===== config.mk =====
export PLATFORM = asap7
export DESIGN_NAME = sm3_msg_feeder
export DESIGN_NICKNAME = d
export VERILOG_FILES = /design/src/rtl/sm3_feed_pkg.sv /design/src/rtl/sm3_feed_fifo.sv /design/src/rtl/sm3_msg_feeder.sv
export SDC_FILE = /design/constraint.sdc
export NUM_CORES = 1
export LEC_CHECK = 0
export ABC_AREA = 1
export ABC_CLOCK_PERIOD_IN_PS = 770
export BUFFER_PORTS_ARGS = -buffer_cell BUFx3_ASAP7_75t_R
export CAP_MARGIN = 40
export CORE_MARGIN = 1
export CORE_UTILIZATION = 40
export CORNER = WC
export CTS_BUF_LIST = BUFx4_ASAP7_75t_R BUFx8_ASAP7_75t_R
export DETAILED_ROUTE_END_ITERATION = 10
export GPL_ROUTABILITY_DRIVEN = 0
export SLEW_MARGIN = 20
export SYNTH_ARGS = -nofsm -noshare
export SYNTH_HDL_FRONTEND = slang
export SYNTH_SLANG_ARGS = --single-unit
export TNS_END_PERCENT = 100

===== constraint.sdc =====
# times in ps, capacitances in fF
create_clock -name clk -period 770 [get_ports clk]
set_input_delay 77 -clock clk [delete_from_list [all_inputs] [get_ports clk]]
set_output_delay 77 -clock clk [all_outputs]
set_load 5 [all_outputs]

===== src/rtl/sm3_feed_pkg.sv =====
// sm3_feed_pkg: shared state type, byte-mask constants and helpers for the SM3 message feeder
package sm3_feed_pkg;
    typedef enum logic [1:0] {S_IDLE, S_FEED, S_WAIT, S_DONE} state_t;
    localparam logic [3:0] MASK_FULL = 4'hF;
    localparam logic [3:0] MASK_B1 = 4'b1000;
    localparam logic [3:0] MASK_B2 = 4'b1100;
    localparam logic [3:0] MASK_B3 = 4'b1110;
    localparam int ENTRY_W = 37;
    function automatic logic [2:0] popcount4(input logic [3:0] m);
        return {2'b0, m[0]} + {2'b0, m[1]} + {2'b0, m[2]} + {2'b0, m[3]};
    endfunction
    function automatic logic legal_last(input logic [3:0] m);
        return m == MASK_B1 || m == MASK_B2 || m == MASK_B3 || m == MASK_FULL;
    endfunction
endpackage


===== src/rtl/sm3_feed_fifo.sv =====
// sm3_feed_fifo: synchronous FIFO with wrap-bit pointers and registered full/empty flags
module sm3_feed_fifo #(
    parameter int DEPTH = 4,
    parameter int W = 37
) (
    input  logic         clk,
    input  logic         rst_n,
    input  logic         push,
    input  logic         pop,
    input  logic [W-1:0] din,
    output logic [W-1:0] dout,
    output logic         full,
    output logic         empty
);
    localparam int AW = $clog2(DEPTH);
    localparam logic [AW:0] ONE = 1;
    logic [W-1:0] mem [DEPTH];
    logic [AW:0] wp, rp, wp_n, rp_n;
    logic do_push, do_pop;
    always_comb begin
        do_push = push & !full;
        do_pop = pop & !empty;
        wp_n = do_push ? wp + ONE : wp;
        rp_n = do_pop ? rp + ONE : rp;
        dout = mem[rp[AW-1:0]];
    end
    always_ff @(posedge clk or negedge rst_n) begin
        if (!rst_n) begin
            wp <= '0;
            rp <= '0;
            full <= 1'b0;
            empty <= 1'b1;
        end else begin
            wp <= wp_n;
            rp <= rp_n;
            full <= (wp_n ^ rp_n) == {1'b1, {AW{1'b0}}};
            empty <= wp_n == rp_n;
        end
    end
    always_ff @(posedge clk) begin
        if (do_push) mem[wp[AW-1:0]] <= din;
    end
endmodule


===== src/rtl/sm3_msg_feeder.sv =====
// sm3_msg_feeder: buffers message words into the SM3 core port and holds the returned digest
module sm3_msg_feeder import sm3_feed_pkg::*; #(
    parameter int FIFO_DEPTH = 4,
    parameter int CNT_W = 32
) (
    input  logic             clk,
    input  logic             rst_n,
    input  logic             wr_vld,
    output logic             wr_rdy,
    input  logic [31:0]      wr_d,
    input  logic [3:0]       wr_byte,
    input  logic             wr_lst,
    output logic [31:0]      msg_inpt_d,
    output logic [3:0]       msg_inpt_vld_byte,
    output logic             msg_inpt_vld,
    output logic             msg_inpt_lst,
    input  logic             msg_inpt_rdy,
    input  logic [255:0]     cmprss_otpt_res,
    input  logic             cmprss_otpt_vld,
    input  logic [2:0]       dgst_rd_idx,
    output logic [31:0]      dgst_rd_d,
    output logic             dgst_vld,
    input  logic             dgst_clr,
    output logic             busy,
    output logic             err,
    output logic [CNT_W-1:0] byte_cnt
);
    state_t state;
    logic live, lst_seen, full, empty, wr_acc, xfer;
    logic [3:0] wr_mask;
    logic [ENTRY_W-1:0] head;
    logic [255:0] dgst;
    logic [CNT_W:0] cnt_sum;
    sm3_feed_fifo #(.DEPTH(FIFO_DEPTH), .W(ENTRY_W)) u_fifo (
        .clk(clk), .rst_n(rst_n), .push(wr_acc), .pop(xfer),
        .din({wr_d, wr_mask, wr_lst}), .dout(head), .full(full), .empty(empty)
    );
    // live keeps wr_rdy low while in reset and for the first cycle after release
    always_comb begin
        wr_rdy = live & !full & !lst_seen & (state == S_IDLE || state == S_FEED);
        wr_acc = wr_vld & wr_rdy;
        wr_mask = (wr_lst && legal_last(wr_byte)) ? wr_byte : MASK_FULL;
        msg_inpt_vld = state == S_FEED && !empty;
        xfer = msg_inpt_vld & msg_inpt_rdy;
        {msg_inpt_d, msg_inpt_vld_byte, msg_inpt_lst} = msg_inpt_vld ? head : '0;
        cnt_sum = {1'b0, byte_cnt} + {{(CNT_W-2){1'b0}}, popcount4(msg_inpt_vld_byte)};
        busy = state != S_IDLE;
        dgst_rd_d = dgst_vld ? dgst[{~dgst_rd_idx, 5'd0} +: 32] : '0;
    end
    always_ff @(posedge clk or negedge rst_n) begin
        if (!rst_n) begin
            state <= S_IDLE;
            live <= 1'b0;
            lst_seen <= 1'b0;
            err <= 1'b0;
            dgst_vld <= 1'b0;
            dgst <= '0;
            byte_cnt <= '0;
        end else begin
            live <= 1'b1;
            if (wr_acc && wr_lst) lst_seen <= 1'b1;
            if (wr_acc && wr_lst && !legal_last(wr_byte)) err <= 1'b1;
            if (state == S_IDLE && wr_acc) byte_cnt <= '0;
            else if (xfer) byte_cnt <= cnt_sum[CNT_W] ? '1 : cnt_sum[CNT_W-1:0];
            case (state)
                S_IDLE: if (wr_acc) state <= S_FEED;
                S_FEED: if (xfer && msg_inpt_lst) state <= S_WAIT;
                S_WAIT: if (cmprss_otpt_vld) begin
                    state <= S_DONE;
                    dgst <= cmprss_otpt_res;
                    dgst_vld <= 1'b1;
                end
                S_DONE: if (dgst_clr) begin
                    state <= S_IDLE;
                    dgst_vld <= 1'b0;
                    err <= 1'b0;
                    lst_seen <= 1'b0;
                end
                default: state <= S_IDLE;
            endcase
        end
    end
endmodule


==> results of run 1 <==
-- Yosys cell counts, drive strengths merged --
cell         n
DFFASRHQN  302
XOR2        13
AND3        11
OAI22        8
NAND3       15
NAND2      162
OAI21       59
AND2        17
NOR2       369
AND4         4
AO221        2
XNOR2        2
TIEHI        1
OR4          1
OA21       106
BUF        176
AOI21       94
AO21       768
FA           3
DFFHQN     144
NOR3         3
OR3          2
INV         79
-- report_power, final --
| group | total, mW | internal [mW] | switching [mW] | leakage, nW |
|---|---|---|---|---|
| registers | 0.482 | 0.479 | 0.00148 | 1380 |
| logic | 0.139 | 0.0726 | 0.0631 | 3590 |
| clock network | 0.480 | 0.278 | 0.202 | 276 |
-- path summary, 6_finish.rpt --
kind / to / slack, ps / startpoint / cells after the start
worst max-delay path: byte_cnt[9] / 36 / u_fifo.rp[0] / 14
worst min-delay path: u_fifo.mem[3][13] / 11 / wr_d[8] / 3
min in group asynchronous: dgst[200] / 15 / rst_n / 4
max in group asynchronous: dgst[78] / 497 / rst_n / 6
worst max register to register: byte_cnt[9] / 36 / u_fifo.rp[0] / 14
worst min register to register: byte_cnt[31] / 86 / byte_cnt[31] / 1
-- cell families after synthesis --
kind of cell / synth area share
AO/OA/AOI/OAI: 0.2971
buffers and inverters: 0.05244
other: 0.0001335
XOR/XNOR: 0.007345
flip-flops: 0.4777
AND/OR/NAND/NOR: 0.1634
adder cells (fa/ha/maj): 0.001870
-- registers in the layout, indices dropped and copies added, names as in the netlist --
register	flops
dgst	256
u_fifo.mem	144
byte_cnt	32
u_fifo.rp	3
u_fifo.wp	3
state	2
dgst_vld	1
err	1
live	1
lst_seen	1
u_fifo.empty	1
u_fifo.full	1
-- metal layers --
layer | share of wire | wire (um) | track usage | up-vias
M1 | - | - | - | 10068
M2 | 0.36 | 3331 | 0.2666 | 14930
M3 | 0.49 | 4529 | 0.2410 | 1827
M4 | 0.12 | 1097 | 0.03581 | 318
M5 | 0.036 | 336 | 0.02562 | 0
M6 | 0 | 0 | 0 | 0
M7 | 0 | 0 | 0 | -
-- metrics by stage --
stage,util,std cells
2_1_floorplan,-,2643
3_3_place_gp,0.4641,3190
3_5_place_dp,0.4641,3190
4_1_cts,0.5324,3840
5_1_grt,0.5379,3889
6_report,0.5379,3889
-- worst register-to-register path, stage delays in order (launching register included) --
cell and delay (ps):
DFFASRHQNx1_ASAP7_75t_R 109, BUFx3_ASAP7_75t_R 45, BUFx6f_ASAP7_75t_R 61, AO21x1_ASAP7_75t_R 59, AO21x1_ASAP7_75t_R 28, AOI21x1_ASAP7_75t_R 29
FAx1_ASAP7_75t_R 88, OAI21x1_ASAP7_75t_R 43, NAND2x1_ASAP7_75t_R 36, NOR2x1_ASAP7_75t_R 38, NAND3x2_ASAP7_75t_R 45, NOR2x2_ASAP7_75t_R 25
BUFx10_ASAP7_75t_R 50, OAI21x1_ASAP7_75t_R 47, OAI21x1_ASAP7_75t_R 21
-- timing repair --
action / 4_1_cts / 5_1_grt
endpoints found under the setup margin: 41 / 41
pin swaps: 7 / 2
endpoints found under the hold margin: 526 / 79
gates resized for setup: 2 / 3
setup buffers: 4 / 1
hold buffers: 542 / 47
-- final cells by class --
cell class | count | area, um2 | share of cell area
Multi-Input combinational cell | 1639 | 154.0 | 0.3535
Inverter | 79 | 3.718 | 0.008536
Tap cell | 263 | 7.669 | 0.01761
Clock inverter | 13 | 1.239 | 0.002845
Timing Repair Buffer | 1055 | 85.09 | 0.1953
Clock buffer | 91 | 14.17 | 0.03254
Sequential cell | 446 | 156.5 | 0.3592
Tie cell | 303 | 13.25 | 0.03043
-- cell usage in the layout (no fill, tap or decap), types with 67 or more instances in the layout --
cell type / instances
AO21x1_ASAP7_75t_R: 768
AOI21x1_ASAP7_75t_R: 94
BUFx2_ASAP7_75t_R: 616
BUFx3_ASAP7_75t_R: 416
BUFx8_ASAP7_75t_R: 67
DFFASRHQNx1_ASAP7_75t_R: 302
DFFHQNx1_ASAP7_75t_R: 144
INVx1_ASAP7_75t_R: 67
NAND2x1_ASAP7_75t_R: 154
NOR2x1_ASAP7_75t_R: 364
OA21x2_ASAP7_75t_R: 106
TIEHIx1_ASAP7_75t_R: 303
==> reports/results.txt, run 1 <==
The TritonCTS buffer count came out at 57. Initial standard-cell utilization of the core: 0.4044. Ranked by total cell area, the synthesized netlist is headed by DFFASRHQNx1_ASAP7_75t_R, AO21x1_ASAP7_75t_R, DFFHQNx1_ASAP7_75t_R. Family of cells with the greatest summed delay on the critical path: compound AO/OA/AOI/OAI gates.

The flow ran to the end, but the final reports show violations. For the number of DRC violations after detailed-routing iteration 0, the log shows 605. Using the TritonRoute via totals, the vias-per-cell ratio works out to 6.979. The logs give 0 for the final-report hold violation count and 0 ps for the total negative slack for setup checks. In this design, the stage delay of the slowest critical-path cell is 109 ps. The die covers 937.2 um2. Hold timing on the final database bottoms out at a slack of 11.42 ps. Slew at the pin closest to its max-slew limit: 392.8 ps. The clock latency on the worst-skew pair was 132 ps. Setup repair after global routing left no endpoint under its margin.

After technology mapping, the gate count stands at 2341. The largest individual stage delay along the critical path comes from the cell DFFASRHQNx1_ASAP7_75t_R. The worst path meets setup with 35.57 ps of slack.

The total cell area at the placement stage is 375.8 um2. The final reports fail on slew limit. Share of final-layout standard cells stronger than drive strength 1: 0.3657. For this block, the routed nets add up to 9295 um of wire. In this run the count of I/O pins placed on the die edge is 408. The run gives 3886 as the layout net count.

Across the VDD grid, the largest voltage drop is 1.446 mV. The data required time of the worst path is 891 ps. For this run, design rule violations remaining after detail routing come to 0. The number of distinct library cell variants in the gate-level netlist after synthesis came out at 32. The time the worst path needs with I/O delays and setup is 734.4 ps. Of all nets on the critical path, the largest fanout is 71. Before antenna repair, the detailed router went through 4 iterations.

Across all layers, the routed design uses 27143 vias. The die span in x was 30.61 um. The largest area contributor in the netlist was DFFASRHQNx1_ASAP7_75t_R.

The first global-routing pass estimated 13980 um of wire. The floorplan step set the die height to 30.61 um. For the HPWL reported at the end of detailed placement, the log shows 6301 um. The portion of the clock cycle consumed by the worst path in the final layout works out to 0.9538. The kind of capture point of the worst setup path is a flip-flop.

Total of warnings raised by yosys: 1. The signal arrival time at the worst endpoint was 855 ps. The run gives 0 as the aggregate global routing overflow. The most numerous cell type found on the critical path is OAI21x1_ASAP7_75t_R. After synthesis the cells add up to 327.5 um2.

The core region is 809.8 um2. During placement, the flow inserted port buffers numbering 407. The synthesized flop and latch total was 446; the sum of buffers and inverters on the critical path was 3. Critical path class: flip-flop to flip-flop.

Fill cells in the final layout number 4188. The run gives -33.58 ps as the worst slack at placement. The signal on the critical path passes through BUFx3 > BUFx6f > AO21x1 > AO21x1 > AOI21x1 > FAx1 > OAI21x1 > NAND2x1 > NOR2x1 > NAND3x2 > NOR2x2 > BUFx10 > OAI21x1 > OAI21x1. CTS built an H-tree with a depth of 2. The number of antenna cells inserted was 0; the total global-route track usage was 0.1165. The clock transition time at the flip-flop clock pins of the worst setup and hold paths came out at 23 ps. The relative slew slack was -0.2275; the site row count was 105. The post-layout total power came out at 1.101 mW.

The min-delay analysis places its worst path in the category primary input to flip-flop. The final routed wire length divided by cell count is 2.390 um, and the final max-slew violation count is 65. Entering global routing, the biggest net connects 132 pins. The area added between synthesis and finish is 32.99%.

With fillers left out, the area of the finished cells amounts to 435.6 um2. The run gives 5241 nW as the leakage dissipation. Static timing analysis puts the maximum clock frequency at 1362 MHz. The proportion of netlist area held by the largest area contributor is 0.3495, and the mean post-synth cell area is 0.1399 um2. Counting along the longest clock path gives a buffer depth of 3. Between clock sinks in the finished design, the worst skew comes to 11.74 ps. The power density over the cells was 2528 nW/um2. Across the run, the number of max-cap violations was 0. The tree built by TritonCTS fans out to 446 sinks. The worst setup path is launched from a flip-flop. The via count of the first global-routing pass is 25360. Once detail routing completed, the nets flagged for antenna violations numbered 0.

The buffer cell driving the clock tree root is BUFx8_ASAP7_75t_R. TritonCTS built the clock tree. The sequential-to-total area share from yosys stat is 0.4777, and the setup-violating endpoint count in the final report is 0.
Power figures use the tool's default switching activity.
==> run 2, diff against run 1 <==
--- a/constraint.sdc
+++ b/constraint.sdc
@@ -4,2 +4,2 @@
 set_output_delay 77 -clock clk [all_outputs]
-set_load 5 [all_outputs]
+set_load 2 [all_outputs]
==> reports/results.txt, run 2 (synthesis gave the netlist of run 1 again) <==
The run finished with clean final reports. The flip-flop count of the largest register after layout is 256 (unchanged), and the share of the core filled with cells is 0.5385 (was 0.5379). Register with the most flip-flops: dgst (unchanged).

Full die area: 937.2 um2 (unchanged). The tools report the capture instance of the worst register-to-register path as byte_cnt[9] (unchanged). The run gives 0 (was 65) as the final max-slew violation count.

The signal arrival time at the worst endpoint is 866 ps (was 855 ps), and the highest clock rate is 1343 MHz (was 1362 MHz). The maximum net fanout on the critical path was 20 (was 71). The run gives 3885 (was 3886) as the layout net count. The detailed-route DRC error count was 0 (unchanged); the worst hold margin was 9.475 ps (was 11.42 ps).

The number of antenna cells inserted was 0 (unchanged); the share of final-layout standard cells stronger than drive strength 1 was 0.3658 (was 0.3657). The logs give 105 (unchanged) for the site row count and 4 (unchanged) for the detailed-router iteration count before antenna repair. The wire length on M3 was 4534 um (was 4529 um). The total global-route track usage is 0.1174 (was 0.1165), and the depth of the worst register-to-register path is 15 (was 14). TritonCTS built the clock tree. The highest ir drop seen on vdd is 1.202 mV (was 1.446 mV). The number of buffers inserted by port buffering came out at 407 (unchanged).

The switching power as a share of total power was 0.2397 (was 0.2421). The data required time of the worst path came out at 892 ps (was 891 ps). Commonest non-fill, non-tap cell in the layout: AO21x1_ASAP7_75t_R (unchanged).

The total internal power came out at 0.8369 mW (was 0.8293 mW). The final-report hold violation count is 0 (unchanged). The residual antenna-violating net count after detailed routing came out at 0 (unchanged). The buffer cell driving the clock tree root was BUFx8_ASAP7_75t_R (unchanged). The tools report the leakage dissipation as 5271 nW (was 5241 nW).

The tools report the switching power of the nets as 0.2655 mW (was 0.2666 mW). The setup-violating endpoint count in the final report came out at 0 (unchanged). The tools report the wire length of the first global-routing pass as 14060 um (was 13980 um). The critical path class is flip-flop to flip-flop (unchanged). Slew at the pin closest to its max-slew limit: 220.5 ps (was 392.8 ps). The tools report the clock latency on the worst-skew pair as 132 ps (about the same).

The power density over the cells came out at 2540 nW/um2 (was 2528 nW/um2). Kind of capture point of the worst setup path: a flip-flop (unchanged). The relative slew slack is 0.3111 (was -0.2275). The chip height is 30.61 um (unchanged), and the number of DRC violations after detailed-routing iteration 0 is 715 (was 605). The run gives 446 (unchanged) as the count of clock tree sinks.

For the pin count of the biggest net entering global routing, the log shows 74 (was 132). The post-route clock skew came out at 11.08 ps (was 11.74 ps). The combinational share of power is 0.125 (was 0.126). Amount of wire on M4 after detailed routing: 1105 um (was 1097 um). The I/O pin count is 408 (unchanged), and the TritonCTS buffer count is 57 (unchanged). The aggregate global routing overflow is 0 (unchanged).

The area added between synthesis and finish works out to 33.14% (was 32.99%). Commonest cells after routing, fill and taps aside: AO21x1_ASAP7_75t_R, BUFx2_ASAP7_75t_R, BUFx3_ASAP7_75t_R (unchanged). The post-detailed-route via-to-cell ratio works out to 6.955 (was 6.979). The sequential cell fraction of total power came out at 0.435 (was 0.438).

The tools report the reg-to-reg critical path startpoint as u_fifo.rp[0] (unchanged). The run gives 2 (unchanged) as the number of H-tree branching levels. The detailed-route wire length came out at 9357 um (was 9295 um). The run gives 6383 um (was 6301 um) as the HPWL reported at the end of detailed placement.

The tools report the hold-critical path endpoint as dgst[60] (was u_fifo.mem[3][13]). The tools report the clock tree buffer depth as 3 (unchanged). Setup repair after global routing left no endpoint under its margin. The max-cap check violation count came out at 0 (unchanged).

The number of instances on the worst hold path works out to 3 (unchanged). The time the worst path needs with I/O delays and setup works out to 744.3 ps (was 734.4 ps). The tools report the via count of the first global-routing pass as 25163 (was 25360). The tools report the total number of vias as 27062 (was 27143). Die span in x: 30.61 um (unchanged). The clock transition time at the flip-flop clock pins of the worst setup and hold paths is 22 ps (was 23 ps), and the detailed-routing wirelength on M2 is 3393 um (was 3331 um). The source of the worst hold timing path was cmprss_otpt_res[60] (was wr_d[8]). The portion of the clock cycle consumed by the worst path in the final layout works out to 0.9667 (was 0.9538). The slack of the worst reg-to-reg path was 26 ps (was 36 ps). The path type of the worst min-delay path is primary input to flip-flop (unchanged). The nature of the critical path startpoint was a flip-flop (unchanged). The tools report the relative contribution of the clock network to total power as 0.440 (was 0.436). The initial standard-cell utilization of the core is 0.4044 (unchanged), and the final routed wire length divided by cell count is 2.405 um (was 2.390 um). For the placeable core region, the log shows 809.8 um2 (unchanged).
## run 2: cell count changes in the layout (fill, tap and decap cells not counted), moves of 2 or more
cell | before | now
BUFx2_ASAP7_75t_R | 616 | 604
BUFx3_ASAP7_75t_R | 416 | 420
BUFx4_ASAP7_75t_R | 24 | 29
BUFx5_ASAP7_75t_R | 9 | 13
BUFx6f_ASAP7_75t_R | 9 | 12
BUFx8_ASAP7_75t_R | 67 | 69
INVx3_ASAP7_75t_R | 8 | 6
## run 2: area by class of cell
class,count,area (um2)
clock inverters,11,1.108
clock buffers,96,14.68
tie cells,303,13.25
flip-flops and latches,446,156.5
repair buffers,1054,85.26
well taps,263,7.669
multi-input cells,1639,153.9
fillers,4158,373.8
inverters,79,3.718
## run 2: what timing repair did
| item | in CTS | in global routing |
|---|---|---|
| setup endpoints to repair | 28 | 28 |
| setup buffers | 1 | 0 |
| hold endpoints to repair | 438 | 66 |
| pin swaps | 3 | 2 |
| hold buffers | 522 | 55 |
## run 2: worst max path at each step
stage / from / endpoint / slack [ps] / cells past startpoint
after floorplan: state[1] / byte_cnt[20] / -68 / 17
after global placement: u_fifo.rp[0] / byte_cnt[20] / -12 / 14
after detailed placement: u_fifo.rp[1] / byte_cnt[14] / -19 / 12
after CTS: state[0] / byte_cnt[8] / 5 / 13
after global routing: u_fifo.rp[1] / byte_cnt[14] / 1 / 12
final: u_fifo.rp[0] / byte_cnt[9] / 26 / 15
## run 2: per-stage QoR
step / worst slack (ps) / std cells / instance area [um2] / setup TNS [ps] / power [mW]
floorplan: -68.31 / 2643 / 341.0 / -1617 / 0.5420
global placement: -11.90 / 3203 / 377.1 / -51.48 / 0.5911
detailed placement: -18.57 / 3203 / 377.1 / -134.2 / 0.5911
CTS: 5.317 / 3833 / 431.2 / 0 / 1.107
global route: 1.272 / 3891 / 436.1 / 0 / 1.140
finish: 25.66 / 3891 / 436.1 / 0 / 1.108
## run 2: critical path, cell delays in order, from the launching register on
cell,delay [ps]
DFFASRHQNx1_ASAP7_75t_R,108
INVx3_ASAP7_75t_R,29
AO21x1_ASAP7_75t_R,38
AO21x1_ASAP7_75t_R,37
AOI21x1_ASAP7_75t_R,31
FAx1_ASAP7_75t_R,65
INVx1_ASAP7_75t_R,31
FAx1_ASAP7_75t_R,86
OAI21x1_ASAP7_75t_R,44
NAND2x1_ASAP7_75t_R,36
NOR2x1_ASAP7_75t_R,39
NAND3x2_ASAP7_75t_R,48
NOR2x2_ASAP7_75t_R,26
BUFx6f_ASAP7_75t_R,48
OAI21x1_ASAP7_75t_R,33
OAI21x1_ASAP7_75t_R,21
## run 2: power by group through the flow
| stage | Sequential (mW) | Combinational, mW | Clock, mW |
|---|---|---|---|
| finish | 0.482 | 0.138 | 0.488 |
| global route | 0.482 | 0.145 | 0.513 |
| CTS | 0.482 | 0.133 | 0.492 |
| global placement | 0.495 | 0.0964 | 0 |
| floorplan | 0.494 | 0.0476 | 0 |
| detailed placement | 0.495 | 0.0963 | 0 |
## run 2: metal layers
layer  vias up  part of all wire  track usage
M1       10070                 -            -
M3        1915              0.48       0.2407
M2       14786              0.36       0.2770
M7           -                 0            0
M5           0             0.035      0.02361
M4         291              0.12      0.03208
M6           0                 0            0
==> run 3, diff against run 2 <==
CORE_UTILIZATION = 52   (was 40)
PLACE_DENSITY = 0.78   (was default)
SYNTH_HIERARCHICAL = 1   (was default)
SYNTH_MINIMUM_KEEP_SIZE = 0   (was default)
==> reports/results.txt, run 3 <==
The checks that failed: setup timing. The tools report the relative slew slack as 0.2524 (was 0.3111). The final-report hold violation count came out at 0 (unchanged).

The cell with the most instances after synthesis was AO21x1_ASAP7_75t_R (unchanged). The power density over the cells works out to 2445 nW/um2 (was 2540 nW/um2). The pin count of the biggest net entering global routing is 91 (was 74).

The tools report the capture instance of the worst register-to-register path as byte_cnt[20] (was byte_cnt[9]). TritonCTS built the clock tree. The number of distinct library cell variants in the gate-level netlist after synthesis was 35 (was 32).

Top post-synthesis cells by count: AO21x1_ASAP7_75t_R, NOR2x1_ASAP7_75t_R, DFFASRHQNx1_ASAP7_75t_R (unchanged). The maximum net fanout on the critical path works out to 5 (was 20). The number of instances on the worst hold path was 3 (unchanged). The final routed wire length divided by cell count came out at 2.443 um (was 2.405 um).

The clock latency on the worst-skew pair is 131 ps (was 132 ps), and the share of final-layout standard cells stronger than drive strength 1 is 0.3664 (was 0.3658). The mean post-synth cell area works out to 0.1393 um2 (was 0.1399 um2). The detailed-router iteration count before antenna repair is 5 (was 4), and the final max-slew violation count is 0 (unchanged). The post-layout total power is 1.067 mW (was 1.108 mW), and the setup-violating endpoint count in the final report is 19 (was 0).

The tools report the source of the worst hold timing path as cmprss_otpt_res[39] (was cmprss_otpt_res[60]). The placeable core region is 623.7 um2 (was 809.8 um2), and the site row count is 92 (was 105). The post-route clock skew is 10.11 ps (was 11.08 ps). Setup repair after global routing could not meet its margin everywhere. Initial standard-cell utilization of the core: 0.5288 (was 0.4044). The buffer cell driving the clock tree root was BUFx8_ASAP7_75t_R (unchanged).

The portion of the clock cycle consumed by the worst path in the final layout was 1.040 (was 0.9667). The prevailing post-synth register cell was DFFASRHQNx1_ASAP7_75t_R (unchanged). The clock transition time at the flip-flop clock pins of the worst setup and hold paths works out to 22 ps (about the same). Path type of the worst min-delay path: primary input to flip-flop (unchanged). Slowest cell on the critical path: DFFASRHQNx1_ASAP7_75t_R (unchanged). Number of buffers inserted by port buffering: 407 (unchanged).

Register with the most flip-flops: dgst (unchanged). The critical path class was flip-flop to flip-flop (unchanged). The via count of the first global-routing pass was 25487 (was 25163); the proportion of netlist area held by the largest area contributor was 0.3471 (was 0.3495).

Leading cell types by total area after synthesis: DFFASRHQNx1_ASAP7_75t_R, AO21x1_ASAP7_75t_R, DFFHQNx1_ASAP7_75t_R (unchanged). The leakage dissipation was 5476 nW (was 5271 nW). The time the worst path needs with I/O delays and setup came out at 800.4 ps (was 744.3 ps). Reg-to-reg critical path startpoint: u_fifo/rp[0] (was u_fifo.rp[0]). For the total global-route track usage, the log shows 0.1453 (was 0.1174). The commonest non-fill, non-tap cell in the layout was AO21x1_ASAP7_75t_R (unchanged). The kind of capture point of the worst setup path is a flip-flop (unchanged).

Critical path, cell by cell: INVx3 > AO21x1 > AO21x1 > NAND2x1 > INVx2 > NOR3x1 > NOR2x1 > XOR2x2 > FAx1 > FAx1 > AND3x2 > AND3x1 > NAND3x1 > NOR3x1 > BUFx3 > XOR2x2 > AO21x1 > OAI21x1 (was INVx3 > AO21x1 > AO21x1 > AOI21x1 > FAx1 > INVx1 > FAx1 > OAI21x1 > NAND2x1 > NOR2x1 > NAND3x2 > NOR2x2 > BUFx6f > OAI21x1 > OAI21x1). The run gives 862 ps (was 892 ps) as the data required time of the worst path. The die span in x works out to 27.19 um (was 30.61 um). The highest clock rate came out at 1249 MHz (was 1343 MHz).

The amount of wire on M4 after detailed routing is 1382 um (was 1105 um), and the number of antenna cells inserted is 0 (unchanged). Detailed-route wire length: 9446 um (was 9357 um). The largest area contributor in the netlist was DFFASRHQNx1_ASAP7_75t_R (unchanged).

The tools report the HPWL reported at the end of detailed placement as 5983 um (was 6383 um). The signal arrival time at the worst endpoint was 892 ps (was 866 ps). The flip-flop count of the largest register after layout came out at 256 (unchanged).

The area added between synthesis and finish is 32.29% (was 33.14%), and the total number of vias is 27847 (was 27062). The sequential-to-total area share from yosys stat was 0.4779 (was 0.4777). The tools report the max-cap check violation count as 0 (unchanged).

The depth of the worst register-to-register path is 18 (was 15), and the detailed-routing wirelength on M2 is 2897 um (was 3393 um). The worst hold margin was 6.629 ps (was 9.475 ps); the number of DRC violations after detailed-routing iteration 0 was 754 (was 715). The longest individual stage delay on the worst path works out to 115 ps (was 108 ps).

The run gives 2 (unchanged) as the number of H-tree branching levels. The run gives 54 (was 57) as the TritonCTS buffer count. The synthesized flop and latch total came out at 450 (was 446). The detailed-route DRC error count is 0 (unchanged).

The logs give 408 (unchanged) for the I/O pin count and -30 ps (was 26 ps) for the slack of the worst reg-to-reg path. The logs give 3893 (was 3885) for the layout net count and 3 (unchanged) for the clock tree buffer depth. The highest ir drop seen on vdd is 1.404 mV (was 1.202 mV).

For the aggregate global routing overflow, the log shows 0 (unchanged). The async set or reset register ratio after synthesis is 0.6711 (was 0.6771), and the worst slack at placement is -27.54 ps (was -18.57 ps). The tools report the wire length on M3 as 4671 um (was 4534 um). For the wire length of the first global-routing pass, the log shows 13820 um (was 14060 um). The post-detailed-route via-to-cell ratio was 7.203 (was 6.955).

The highest metal layer with signal wires was M6 (was M5). Count of clock tree sinks: 450 (was 446). The dominant cell type by count on the critical path was AO21x1_ASAP7_75t_R (was OAI21x1_ASAP7_75t_R).

The cell count after synthesis is 2368 (was 2341). The slew at the pin closest to its max-slew limit works out to 239.2 ps (was 220.5 ps). The chip height is 27.19 um (was 30.61 um).

The tools report the worst setup path startpoint as u_fifo/rp[0] (was u_fifo.rp[0]). For the worst path setup slack after routing, the log shows -30.44 ps (was 25.66 ps). The flow ran to the end, but the final reports show violations. The logs give 739.0 um2 (was 937.2 um2) for the full die area and 0 (unchanged) for the residual antenna-violating net count after detailed routing. The run gives 33 (was 1) as the total of warnings raised by yosys. Commonest cells after routing, fill and taps aside: AO21x1_ASAP7_75t_R, BUFx2_ASAP7_75t_R, BUFx3_ASAP7_75t_R (unchanged). The hold-critical path endpoint was dgst[39] (was dgst[60]). The nature of the critical path startpoint is a flip-flop (unchanged).

Synthesized area: 329.8 um2 (was 327.5 um2).
-- run 3: cells by family (layout without fill, tap and decap cells) --
family / after synthesis / after routing / synth area share
xor gates and xnor gates: 27 / 27 / 0.01335
adders and majority gates: 2 / 2 / 0.001238
AOI/OAI and AO/OA: 986 / 986 / 0.2744
buffers and inverters: 260 / 1222 / 0.05614
DFF: 450 / 450 / 0.4779
and+or+nand+nor: 641 / 641 / 0.1767
other: 2 / 307 / 0.0002652
-- run 3: power by group --
part           leakage, nW  internal, mW  switching, mW  total (mW)
registers             1400         0.482      0.0000255       0.484
clock network          254         0.250          0.204       0.454
logic                 3820        0.0681         0.0568       0.129
total                 5480         0.801          0.260        1.07
-- run 3: final cells by class --
type	instances	area (um2)
Fill cell	2747	187.4
Sequential cell	450	157.6
Multi-Input combinational cell	1656	154.4
Timing Repair Buffer	1037	85.75
Tie cell	307	13.43
Clock buffer	79	12.58
Tap cell	231	6.736
Inverter	83	3.995
Clock inverter	23	1.793
-- run 3: worst max path at each step --
stage | endpoint | slack (ps) | depth (start not counted)
detailed placement | byte_cnt[20] | -28 | 18
global placement | byte_cnt[20] | -7 | 18
floorplan | byte_cnt[11] | -75 | 19
finish | byte_cnt[20] | -30 | 18
global route | byte_cnt[9] | -57 | 19
CTS | byte_cnt[20] | -30 | 18
-- run 3: repair_timing --
action,4_1_cts,5_1_grt
cloned,1,0
setup endpoints to repair,31,32
pin swaps,14,10
endpoints found under the hold margin,467,97
hold buffers,455,88
setup buffers,6,3
-- run 3: metrics by stage --
stage,area (um2),instances,TNS (ps),util
2_1_floorplan,344.2,2673,-1383,-
3_3_place_gp,378.3,3205,-14.34,0.6065
3_5_place_dp,378.9,3207,-332.3,0.6074
4_1_cts,427.6,3771,-296.2,0.6856
5_1_grt,436.3,3866,-988.6,0.6996
6_report,436.3,3866,-327.7,0.6996
-- run 3: metal layers --
metal,global-route usage,up-vias
M1,-,10091
M2,0.3169,14807
M3,0.3020,2562
M4,0.04951,383
M5,0.04375,4
M6,0,0
M7,0,-
-- run 3: critical path, delay by kind of cell (launching register included) --
| kind | cells | cell delay [ps] |
|---|---|---|
| AND/OR/NAND/NOR | 7 | 246 |
| buffers and inverters | 3 | 87 |
| XOR/XNOR | 2 | 95 |
| adder cells (fa/ha/maj) | 2 | 95 |
| flip-flops | 1 | 115 |
| AO/OA/AOI/OAI | 4 | 120 |
